**src/rtl/avalon_bus_arbiter.sv**
```systemverilog
// Two-master, one-slave Avalon-MM arbiter with round-robin grant, per-transfer
// grant hold, and a watchdog that force-completes transfers the slave never acknowledges.
module avalon_bus_arbiter #(
    parameter int unsigned          ADDR_W   = 32,
    parameter int unsigned          DATA_W   = 32,
    parameter int unsigned          TIMEOUT  = 64,
    parameter logic [DATA_W-1:0]    ERR_DATA = 32'hDEADBEEF
) (
    input  logic                 clk,
    input  logic                 reset,
    input  logic [ADDR_W-1:0]    m0_address,
    input  logic                 m0_read,
    input  logic                 m0_write,
    input  logic [DATA_W-1:0]    m0_writedata,
    input  logic [DATA_W/8-1:0]  m0_byteenable,
    output logic                 m0_waitrequest,
    output logic [DATA_W-1:0]    m0_readdata,
    input  logic [ADDR_W-1:0]    m1_address,
    input  logic                 m1_read,
    input  logic                 m1_write,
    input  logic [DATA_W-1:0]    m1_writedata,
    input  logic [DATA_W/8-1:0]  m1_byteenable,
    output logic                 m1_waitrequest,
    output logic [DATA_W-1:0]    m1_readdata,
    output logic [ADDR_W-1:0]    s_address,
    output logic                 s_read,
    output logic                 s_write,
    output logic [DATA_W-1:0]    s_writedata,
    output logic [DATA_W/8-1:0]  s_byteenable,
    input  logic                 s_waitrequest,
    input  logic [DATA_W-1:0]    s_readdata,
    output logic [1:0]           grant,
    output logic                 timeout_err
);

    typedef enum logic [1:0] {
        IDLE = 2'd0,
        GNT0 = 2'd1,
        GNT1 = 2'd2
    } state_e;

    localparam logic [7:0] WDOG_LAST = 8'(TIMEOUT - 1);

    state_e              state_q, state_d;
    logic                last_q, last_d;
    logic [7:0]          wdog_q, wdog_d;
    logic                terr_q, terr_d;

    logic                req0_s, req1_s, own1_s, req_own_s, read_own_s;
    logic                wait_own_s;
    logic [DATA_W-1:0]   rdata_own_s;

    assign req0_s     = m0_read | m0_write;
    assign req1_s     = m1_read | m1_write;
    assign own1_s     = (state_q == GNT1);
    assign req_own_s  = own1_s ? req1_s : req0_s;
    assign read_own_s = own1_s ? m1_read : m0_read;
    assign timeout_err = terr_q;

    // State, round-robin history, watchdog and sticky error registers
    always_ff @(posedge clk or negedge reset) begin
        if (!reset) begin
            state_q <= IDLE;
            last_q  <= 1'b1;
            wdog_q  <= 8'd0;
            terr_q  <= 1'b0;
        end else begin
            state_q <= state_d;
            last_q  <= last_d;
            wdog_q  <= wdog_d;
            terr_q  <= terr_d;
        end
    end

    // Arbitration, slave mux and completion/watchdog decisions
    always_comb begin
        state_d      = state_q;
        last_d       = last_q;
        wdog_d       = wdog_q;
        terr_d       = terr_q;
        grant        = 2'b00;
        s_address    = '0;
        s_read       = 1'b0;
        s_write      = 1'b0;
        s_writedata  = '0;
        s_byteenable = '0;
        wait_own_s   = 1'b1;
        rdata_own_s  = '0;

        case (state_q)
            IDLE: begin
                wdog_d = 8'd0;
                if (req0_s && req1_s) begin
                    state_d = last_q ? GNT0 : GNT1;
                end else if (req0_s) begin
                    state_d = GNT0;
                end else if (req1_s) begin
                    state_d = GNT1;
                end else begin
                    state_d = IDLE;
                end
            end
            GNT0, GNT1: begin
                grant        = own1_s ? 2'b10 : 2'b01;
                s_address    = own1_s ? m1_address    : m0_address;
                s_read       = own1_s ? m1_read       : m0_read;
                s_write      = own1_s ? m1_write      : m0_write;
                s_writedata  = own1_s ? m1_writedata  : m0_writedata;
                s_byteenable = own1_s ? m1_byteenable : m0_byteenable;
                wait_own_s   = s_waitrequest;
                rdata_own_s  = s_readdata;
                if (!req_own_s) begin
                    // Owner withdrew mid-transfer: drop the grant without crediting it
                    state_d = IDLE;
                    wdog_d  = 8'd0;
                end else if (!s_waitrequest) begin
                    state_d = IDLE;
                    last_d  = own1_s;
                    wdog_d  = 8'd0;
                end else if (wdog_q == WDOG_LAST) begin
                    wait_own_s  = 1'b0;
                    rdata_own_s = read_own_s ? ERR_DATA : s_readdata;
                    terr_d      = 1'b1;
                    state_d     = IDLE;
                    last_d      = own1_s;
                    wdog_d      = 8'd0;
                end else begin
                    wdog_d = wdog_q + 8'd1;
                end
            end
            default: begin
                state_d = IDLE;
            end
        endcase

        m0_waitrequest = (state_q == GNT0) ? wait_own_s  : 1'b1;
        m0_readdata    = (state_q == GNT0) ? rdata_own_s : '0;
        m1_waitrequest = (state_q == GNT1) ? wait_own_s  : 1'b1;
        m1_readdata    = (state_q == GNT1) ? rdata_own_s : '0;
    end

endmodule

```
**config.mk**
```make
export PLATFORM = ihp-sg13g2
export DESIGN_NAME = avalon_bus_arbiter
export DESIGN_NICKNAME = d
export VERILOG_FILES = /design/src/rtl/avalon_bus_arbiter.sv
export SDC_FILE = /design/constraint.sdc
export NUM_CORES = 1
export LEC_CHECK = 0
export BUFFER_PORTS_ARGS = -buffer_cell sg13g2_buf_1
export CORE_AREA = 20 20 126 129
export CTS_CLUSTER_SIZE = 6
export DETAILED_ROUTE_END_ITERATION = 8
export DIE_AREA = 0 0 146 149
export PLACE_DENSITY = 0.8
export SLEW_MARGIN = 10
export SYNTH_ARGS = -nofsm -noshare
export SYNTH_HDL_FRONTEND = slang
export SYNTH_SLANG_ARGS = --single-unit
```
**constraint.sdc**
```tcl
create_clock -name clk -period 1.3 [get_ports clk]
set_clock_uncertainty 0.05 [all_clocks]
set_input_delay 0.195 -clock clk [delete_from_list [all_inputs] [get_ports clk]]
set_output_delay 0.195 -clock clk [all_outputs]
set_load 0.01 [all_outputs]
```
==> results of run 1 <==
## flip-flops by register name (all words and copies together), names as in the netlist
register,cells
wdog_q,8
timeout_err,1
state_q,2
last_q,1
## logic make-up (layout without fill, tap and decap cells)
family | Yosys count | in the layout | share of synthesized area [%]
multiplexers | 2 | 2 | 0.928
flip-flops | 12 | 12 | 15.0
AND/OR/NAND/NOR | 64 | 64 | 17.3
AO/OA/AOI/OAI | 136 | 136 | 39.2
buffers and inverters | 135 | 513 | 27.5
## critical path, stage by stage, from the launching register on
cell and delay [ps]:
dfrbpq_2 190, nand4_1 190, nor4_2 130, nand3_1 120, buf_4 120, buf_16 90, buf_16 70, a21oi_2 80
buf_2 120
## path summary, 6_finish.rpt
| path | startpoint | end | slack, ps | cells past startpoint |
|---|---|---|---|---|
| worst max-delay path | wdog_q[2]$_DFFE_PN0P_ | m0_readdata[12] | -230 | 8 |
| worst min-delay path | m0_write | state_q[0]$_DFFE_PN0P_ | 190 | 3 |
| worst max register to register | wdog_q[2]$_DFFE_PN0P_ | last_q$_DFFE_PN1P_ | -40 | 7 |
| worst min register to register | timeout_err$_DFFE_PN0P_ | timeout_err$_DFFE_PN0P_ | 230 | 2 |
| max in group asynchronous | reset | last_q$_DFFE_PN1P_ | 660 | 2 |
| min in group asynchronous | reset | wdog_q[0]$_DFFE_PN0P_ | 310 | 1 |
## per-layer routing
layer	GRT usage (%)	vias up	part of all wire, %
Metal3	20.3	397	44
Metal4	0.697	30	11
Metal5	0.0976	-	0.99
Metal2	34.2	2121	44
Metal1	-	1953	-
## per-stage QoR
step | hold WS [ps] | TNS, ps
final | 187 | -17570
after global routing | 220 | -27900
after CTS | 185 | -13480
after detailed placement | 222 | -4170
after global placement | 228 | -1120
after floorplan | 213 | 0
## final cells by class
cell class | instances | area [um^2] | area share [%]
Timing Repair Buffer | 409 | 4570 | 56.0
Multi-Input combinational cell | 202 | 2380 | 29.2
Sequential cell | 12 | 593 | 7.27
Inverter | 101 | 572 | 7.00
Clock buffer | 3 | 43.5 | 0.534
## Yosys cell counts, types with 6 or more instances
library cell  instances  area share (%)
a21oi_2              25             9.3
buf_1                22             4.1
a21oi_1              26             6.0
nand2b_1              6             1.4
nand2_1              13             2.4
o21ai_1               6             1.4
a22oi_1              71              20
dfrbpq_1             12              15
and3_1               17             5.5
buf_16                6             7.0
nand3_1               6             1.4
inv_1                98              14
## report_power, final
group	total [mW]	internal, mW	switching, mW
clock	0.161	0.0849	0.0763
combinational	5.31	2.78	2.52
sequential	0.612	0.581	0.0313
## repair_timing
action,CTS,global route
endpoints found under the setup margin,130,147
setup buffers,19,17
resized for setup,232,79
pin swaps,98,43
==> results.json, run 1 <==
{
  "status": "finished, violations left",
  "violations": "negative setup slack",
  "num_vias": 4501,
  "clk_pin_slew_worst_paths_ps": 40,
  "crit_fanout": 7,
  "rsz0062_at_grt": "yes",
  "diodes": 0,
  "yosysWarningCount": 1,
  "slew_violations": 0,
  "max-slew-margin-rel_pct": 90.6,
  "syn_area_per_cell_um2": 11.2,
  "dieArea_um2": 21800,
  "hp-class": "primary input to flip-flop",
  "grt_max_degree": 9,
  "syn_nets": 524,
  "track_usage_pct": 13.3,
  "min_period_over_period_pct": 117,
  "dp_hpwl_um": 17400,
  "ys_types": 33,
  "postCtsHoldBufs": 0,
  "syn-cell-area_um2": 3910,
  "final_area_um2": 8160,
  "synthCells": 349,
  "htree_num_levels": 1,
  "drtAntennaViolNets": 0,
  "fin_ws_ps": -226,
  "crit_type": "flip-flop to output pin",
  "drt_wl_total_um": 24400,
  "layout_commonest_cell": "buf_1",
  "max_slew.worst_pin.slew_ps": 235,
  "grt_overflow": 0,
  "drc": 0,
  "final_core_utilization_pct": 73.0,
  "wl_metal3_um": 10800,
  "routed_via_density": 6.19,
  "num_io_pins": 314,
  "power_density_nw_per_um2": 745,
  "place_inst": 699,
  "maxCapViolations": 0,
  "port-buffer-count": 313,
  "cp-start-kind": "flip-flop",
  "antenna_found_initial": 0,
  "final_cells": 727,
  "die_x_um": 146,
  "cts_root_buf": "buf_4",
  "row_count": 28,
  "taps": 0,
  "synth-main-ff-cell": "dfrbpq_1",
  "gp_congestion": 0.711,
  "syn_to_final_growth_pct": 109,
  "metal4_length_um": 2630,
  "finalSetupViolations": 129,
  "clock_latency_ps": 170,
  "worst_ep_arrival_time_ps": 1280,
  "cts.path.max_buffers": 2,
  "cts_tree": "built",
  "cp_data_required_time_ps": 1050,
  "grt_pass1_vias": 3853,
  "final_cell_mix": "buf_1 (215), buf_2 (140), inv_1 (95)",
  "final_nets": 904,
  "ys_seq_elements": 12,
  "finalCriticalPeriod_ps": 1530,
  "cts_buffers": 3,
  "drt-metal2-wl_um": 10800,
  "peakVddDrop_uv": 35100,
  "fmax_mhz": 655,
  "start_util_pct": 35.0,
  "finalPower_mw": 6.08,
  "clock_sinks": 12,
  "hold_viol": 0,
  "drive_gt1_share_pct": 35.6,
  "drtPass1Iterations": 4,
  "p_leak_nw": 298,
  "wl_per_cell_um": 33.6,
  "drtIter0Drc": 418,
  "dp_slack_ps": -86.9,
  "core_um2": 11200,
  "seq_area_frac_synth_pct": 15.0,
  "die_h_um": 149,
  "grt_pass1_wl_um": 31900,
  "drv_fanout": 0,
  "end_kind": "output pin",
  "placed_area_um2": 6280,
  "fill_cells": 444
}
Note: power is estimated with default switching activity, not from simulation.
==> inputs of run 2 (changes only) <==
--- a/config.mk
+++ b/config.mk
@@ -5,12 +5,13 @@
 export SDC_FILE = /design/constraint.sdc
 export NUM_CORES = 1
 export LEC_CHECK = 0
+export ABC_AREA = 1
 export BUFFER_PORTS_ARGS = -buffer_cell sg13g2_buf_1
-export CORE_AREA = 20 20 126 129
+export CORE_AREA = 20 20 125 128
 export CTS_CLUSTER_SIZE = 6
 export DETAILED_ROUTE_END_ITERATION = 8
-export DIE_AREA = 0 0 146 149
-export PLACE_DENSITY = 0.8
+export DIE_AREA = 0 0 145 148
+export PLACE_DENSITY = 0.79
 export SLEW_MARGIN = 10
 export SYNTH_ARGS = -nofsm -noshare
 export SYNTH_HDL_FRONTEND = slang
==> run 2 against run 1 <==
  * The flow still finishes with violations (negative setup slack)
  * Via count about the same
  * Total power down 29%
  * Critical path depth is 1 lower
  * Largest cell class unchanged
  * Register-to-register slack worse by 70 ps
  * Worst setup slack improved by 39 ps
  * Die area down 1.4%
  * Cell count rose by 13%
  * Clock-buffer cell count stayed put
==> results.json, run 2 <==
{
  "dp_hpwl_um": 17800,
  "core_um2": 10700,
  "hp-class": "primary input to flip-flop",
  "largest_register_ffs": 8,
  "cts_buffers": 3,
  "routed_via_density": 5.49,
  "seq_area_frac_synth_pct": 15.7,
  "netlist_top_cells_area": "o21ai_1 (18%), nand2_1 (17%), inv_1 (16%)",
  "top_register": "wdog_q",
  "finalPower_mw": 4.33,
  "rr_startpoint": "wdog_q[0]$_DFFE_PN0P_",
  "drc": 0,
  "drv_fanout": 0,
  "violations": "negative setup slack",
  "hold_viol": 0,
  "r2r-end": "wdog_q[5]$_DFFE_PN0P_",
  "power_density_nw_per_um2": 558,
  "drtIter0Drc": 352,
  "grt_pass1_vias": 4089,
  "cts.path.max_buffers": 2,
  "die_h_um": 148,
  "slew_violations": 0,
  "status": "finished, violations left",
  "syn_area_per_cell_um2": 8.85,
  "place_inst": 774,
  "peakVddDrop_uv": 8060,
  "cp_data_required_time_ps": 1050,
  "final_cell_mix": "buf_1 (288), inv_1 (108), buf_2 (100)",
  "syn_to_final_growth_pct": 107,
  "grt_max_degree": 9,
  "gp_congestion": 0.663,
  "drtAntennaViolNets": 0,
  "worstRegToRegCells": 14,
  "cts_root_buf": "buf_4",
  "synth-main-ff-cell": "dfrbpq_1",
  "reg2reg_slack_ps": -110,
  "syn-cell-area_um2": 3740,
  "clk_pin_slew_worst_paths_ps": 50,
  "antenna_found_initial": 0,
  "maxCapViolations": 0,
  "dieArea_um2": 21500,
  "ys_types": 21,
  "diodes": 0,
  "track_usage_pct": 13.1,
  "ys_seq_elements": 12,
  "reg.largest.list": "wdog_q x8, state_q x2",
  "crit_fanout": 8,
  "drt_wl_total_um": 23300,
  "num_vias": 4504,
  "clock_latency_ps": 170,
  "taps": 0,
  "synthTopCellsByCount": "inv_1 (110), nand2_1 (86), o21ai_1 (76)",
  "port-buffer-count": 313,
  "grt_pass1_wl_um": 31200,
  "final_cells": 821,
  "worstHoldStart": "s_waitrequest",
  "end_kind": "output pin",
  "max_slew.worst_pin.slew_ps": 247,
  "final_core_utilization_pct": 72.7,
  "row_count": 27,
  "fmax_mhz": 672,
  "min_period_over_period_pct": 114,
  "die_x_um": 145,
  "synth_top_cell_by_area": "o21ai_1",
  "synthCells": 423,
  "htree_num_levels": 1,
  "cts_tree": "built",
  "drive_gt1_share_pct": 27.3,
  "layout_commonest_cell": "buf_1",
  "final_nets": 998,
  "cp-start-kind": "flip-flop",
  "synth_top_area_share_pct": 18.4,
  "crit_type": "flip-flop to output pin",
  "max-slew-margin-rel_pct": 90.2,
  "syn_nets": 598,
  "rsz0062_at_grt": "yes",
  "grt_overflow": 0,
  "yosysWarningCount": 1,
  "drtPass1Iterations": 4,
  "worst_ep_arrival_time_ps": 1240,
  "p_leak_nw": 255,
  "finalCriticalPeriod_ps": 1490,
  "clock_sinks": 12,
  "finalSetupViolations": 68,
  "wl_per_cell_um": 28.3,
  "holdPathStages": 4,
  "num_io_pins": 314,
  "hold_path_end": "last_q$_DFFE_PN1P_",
  "start_util_pct": 35.0,
  "fin_ws_ps": -188,
  "yosysMostFrequentCell": "inv_1"
}
==> run 2: cell count changes after synthesis, moves of 4 or more <==
cell / change
a21oi_1: +26
a21oi_2: -25
a221oi_1: -4
a22oi_1: -71
and3_1: -17
buf_1: +4
buf_16: -6
inv_1: +12
nand2_1: +73
nand3b_1: -5
nor2_1: +13
nor3_1: +19
o21ai_1: +70
==> run 2: worst max-delay path: stages (launching register included) <==
cell and delay (ps):
dfrbpq_2 210, nand2_2 80, o21ai_1 160, nor3_2 80, buf_2 120, buf_2 120
nor3_1 140, buf_1 140
==> run 2: power by group <==
part	switching, mW	internal (mW)	total (mW)
registers	0.0340	0.599	0.633
logic	2.04	1.50	3.53
clock network	0.0838	0.0851	0.169
total	2.15	2.18	4.33
==> run 2: layout make-up <==
cell class              count  area (um^2)
flip-flops and latches     12          601
inverters                 112          621
repair buffers            424         3840
fillers                   500         2910
multi-input cells         270         2660
clock buffers               3         43.5
==> run 2: worst max-delay path by stage <==
stage / startpoint / to / slack (ps) / depth (start not counted)
after floorplan: wdog_q[3]$_DFFE_PN0P_ / m1_readdata[10] / 60 / 8
after global placement: state_q[0]$_DFFE_PN0P_ / s_address[27] / 30 / 7
after detailed placement: state_q[0]$_DFFE_PN0P_ / s_writedata[2] / 10 / 7
after CTS: wdog_q[3]$_DFFE_PN0P_ / m1_readdata[16] / -140 / 9
after global routing: state_q[1]$_DFFE_PN0P_ / m1_readdata[22] / -270 / 7
final: state_q[1]$_DFFE_PN0P_ / m1_readdata[22] / -190 / 7
==> run 2: metal layers <==
layer,vias to the layer above,track usage (%),routed length (um)
Metal1,2116,-,-
Metal2,2082,33.4,11000
Metal3,296,20.2,10400
Metal4,10,0.703,1900
Metal5,-,0,20
==> run 2: logic make-up after synthesis <==
| logic type | count (synthesis) | synth area share, % |
|---|---|---|
| AO/OA/AOI/OAI | 130 | 31.7 |
| AND/OR/NAND/NOR | 138 | 29.2 |
| XOR/XNOR | 2 | 0.776 |
| buffers and inverters | 141 | 22.6 |
| flip-flops | 12 | 15.7 |
==> run 2: repair_timing <==
action	CTS	global route
endpoints found under the setup margin	127	134
hold buffers	0	0
gates resized for setup	158	78
setup buffers	30	34
pin swaps	7	14
==> run 2: stage by stage <==
step	setup WS [ps]	TNS, ps	hold WS, ps	cell area (um^2)
2_1_floorplan	64.2	0	230	3740
3_3_place_gp	34.0	0	222	6400
3_5_place_dp	11.8	0	225	6400
4_1_cts	-144	-8130	220	7270
5_1_grt	-267	-14870	231	7770
6_report	-188	-8670	232	7770
==> inputs of run 3 (changes only) <==
--- a/config.mk
+++ b/config.mk
@@ -6,12 +6,14 @@
 export NUM_CORES = 1
 export LEC_CHECK = 0
 export ABC_AREA = 1
+export ABC_CLOCK_PERIOD_IN_PS = 1300
 export BUFFER_PORTS_ARGS = -buffer_cell sg13g2_buf_1
 export CORE_AREA = 20 20 125 128
 export CTS_CLUSTER_SIZE = 6
 export DETAILED_ROUTE_END_ITERATION = 8
 export DIE_AREA = 0 0 145 148
 export PLACE_DENSITY = 0.79
+export SETUP_SLACK_MARGIN = 0.02
 export SLEW_MARGIN = 10
 export SYNTH_ARGS = -nofsm -noshare
 export SYNTH_HDL_FRONTEND = slang
==> run 3 against run 2 <==
  * The run still ends with negative setup slack unresolved
  * Register-to-register slack worse by 150 ps
  * Critical path depth is 3 higher
  * Via count is 10% higher
  * Clock-buffer cell count stayed put
  * Cell count is 3.8% higher
  * Sequential share of layout area is 1.1 points lower
  * Non-clock buffer count is 31 higher
  * Total power is 34% higher
==> results.json, run 3 (synthesis results as in run 2) <==
{
  "dp_hpwl_um": 17800,
  "die_x_um": 145,
  "cp_data_required_time_ps": 1050,
  "final_cells": 852,
  "metal4_length_um": 3300,
  "cts_tree": "built",
  "grt_pass1_vias": 4203,
  "place_inst": 774,
  "cp-start-kind": "flip-flop",
  "wl_per_cell_um": 31.1,
  "cts_root_buf": "buf_4",
  "num_io_pins": 314,
  "wl_metal3_um": 10900,
  "fmax_mhz": 638,
  "hp-class": "primary input to flip-flop",
  "drive_gt1_share_pct": 38.7,
  "worst_ep_arrival_time_ps": 1320,
  "hold_viol": 0,
  "crit_fanout": 7,
  "grt_pass1_wl_um": 32300,
  "routed_via_density": 5.82,
  "postCtsHoldBufs": 0,
  "top_register": "wdog_q",
  "crit_type": "flip-flop to output pin",
  "clock_latency_ps": 180,
  "end_kind": "output pin",
  "clock_sinks": 12,
  "violations": "negative setup slack",
  "drtAntennaViolNets": 0,
  "taps": 0,
  "min_period_over_period_pct": 121,
  "fin_tns_setup_ps": -17520,
  "reg.largest.list": "wdog_q x8, state_q x2",
  "syn_to_final_growth_pct": 143,
  "drtIter0Drc": 575,
  "grt_max_degree": 9,
  "maxCapViolations": 0,
  "finalSetupViolations": 124,
  "largest_register_ffs": 8,
  "finalCriticalPeriod_ps": 1570,
  "p_leak_nw": 219,
  "highest_layer": "Metal5",
  "num_vias": 4957,
  "drc": 0,
  "grt_overflow": 0,
  "layout_commonest_cell": "buf_1",
  "diodes": 0,
  "final_cell_mix": "buf_1 (270), buf_2 (130), inv_1 (107)",
  "peakVddDrop_uv": 9880,
  "status": "finished, violations left",
  "drt_wl_total_um": 26500,
  "drt-metal2-wl_um": 12200,
  "slew_violations": 0,
  "cts_buffers": 3,
  "row_count": 27,
  "power_density_nw_per_um2": 641,
  "die_h_um": 148,
  "final_nets": 1029,
  "htree_num_levels": 1,
  "dieArea_um2": 21500,
  "start_util_pct": 35.0,
  "rsz0062_at_grt": "yes",
  "drtPass1Iterations": 5,
  "cts.path.max_buffers": 2,
  "max_slew.worst_pin.slew_ps": 254,
  "clk_pin_slew_worst_paths_ps": 50,
  "track_usage_pct": 13.6,
  "port-buffer-count": 313,
  "drv_fanout": 0,
  "core_um2": 10700,
  "gp_congestion": 0.663,
  "max-slew-margin-rel_pct": 89.9,
  "fin_ws_ps": -267,
  "antenna_found_initial": 0
}
## run 3: routing by layer
layer | GRT usage (%) | up-vias
Metal5 | 0 | -
Metal3 | 20.6 | 463
Metal2 | 34.7 | 2305
Metal1 | - | 2171
Metal4 | 1.23 | 18
## run 3: where the power goes
part	internal, mW	switching [mW]
registers	0.599	0.0332
logic	2.61	2.41
clock network	0.0851	0.0848
## run 3: path summary, 6_finish.rpt
| check | start | end | slack [ps] | cells after the start |
|---|---|---|---|---|
| setup / recovery | wdog_q[0]$_DFFE_PN0P_ | m1_readdata[26] | -270 | 10 |
| hold / removal | s_waitrequest | last_q$_DFFE_PN1P_ | 230 | 4 |
| max in group asynchronous | reset | wdog_q[0]$_DFFE_PN0P_ | 650 | 2 |
| min in group asynchronous | reset | last_q$_DFFE_PN1P_ | 240 | 1 |
| setup reg to reg | wdog_q[0]$_DFFE_PN0P_ | wdog_q[5]$_DFFE_PN0P_ | -260 | 15 |
| hold reg to reg | timeout_err$_DFFE_PN0P_ | timeout_err$_DFFE_PN0P_ | 280 | 1 |
## run 3: worst max-delay path, cell delays in order (launching register included)
cell,delay [ps]
dfrbpq_2,200
nand2_2,70
nor3_2,130
buf_1,100
nand2_2,60
nor3_2,100
inv_2,90
buf_8,120
buf_16,80
a21oi_2,80
buf_2,120
## run 3: area by class of cell
cell class / instances / area, um^2
multi-input combinational: 270 / 2860
timing repair buffer: 455 / 4950
sequential: 12 / 601
clock buffer: 3 / 43.5
inverter: 112 / 622
fill: 346 / 1600
## run 3: what timing repair did
item / 4_1_cts / 5_1_grt
setup buffers: 42 / 58
gates resized for setup: 188 / 197
endpoints found under the setup margin: 134 / 140
endpoints found under the hold margin: 0 / 0
pin swaps: 14 / 21
## run 3: stage by stage
step | setup WS (ps) | utilization, % | instance area [um^2] | hold WS, ps | power (mW)
after floorplan | 64.2 | - | 3740 | 230 | 1.98
final | -267 | 85.0 | 9080 | 227 | 5.82
after global placement | 34.0 | 59.9 | 6400 | 222 | 3.29
after detailed placement | 11.8 | 59.9 | 6400 | 225 | 3.36
after global routing | -334 | 85.0 | 9080 | 229 | 6.11
after CTS | -144 | 70.8 | 7560 | 220 | 4.21
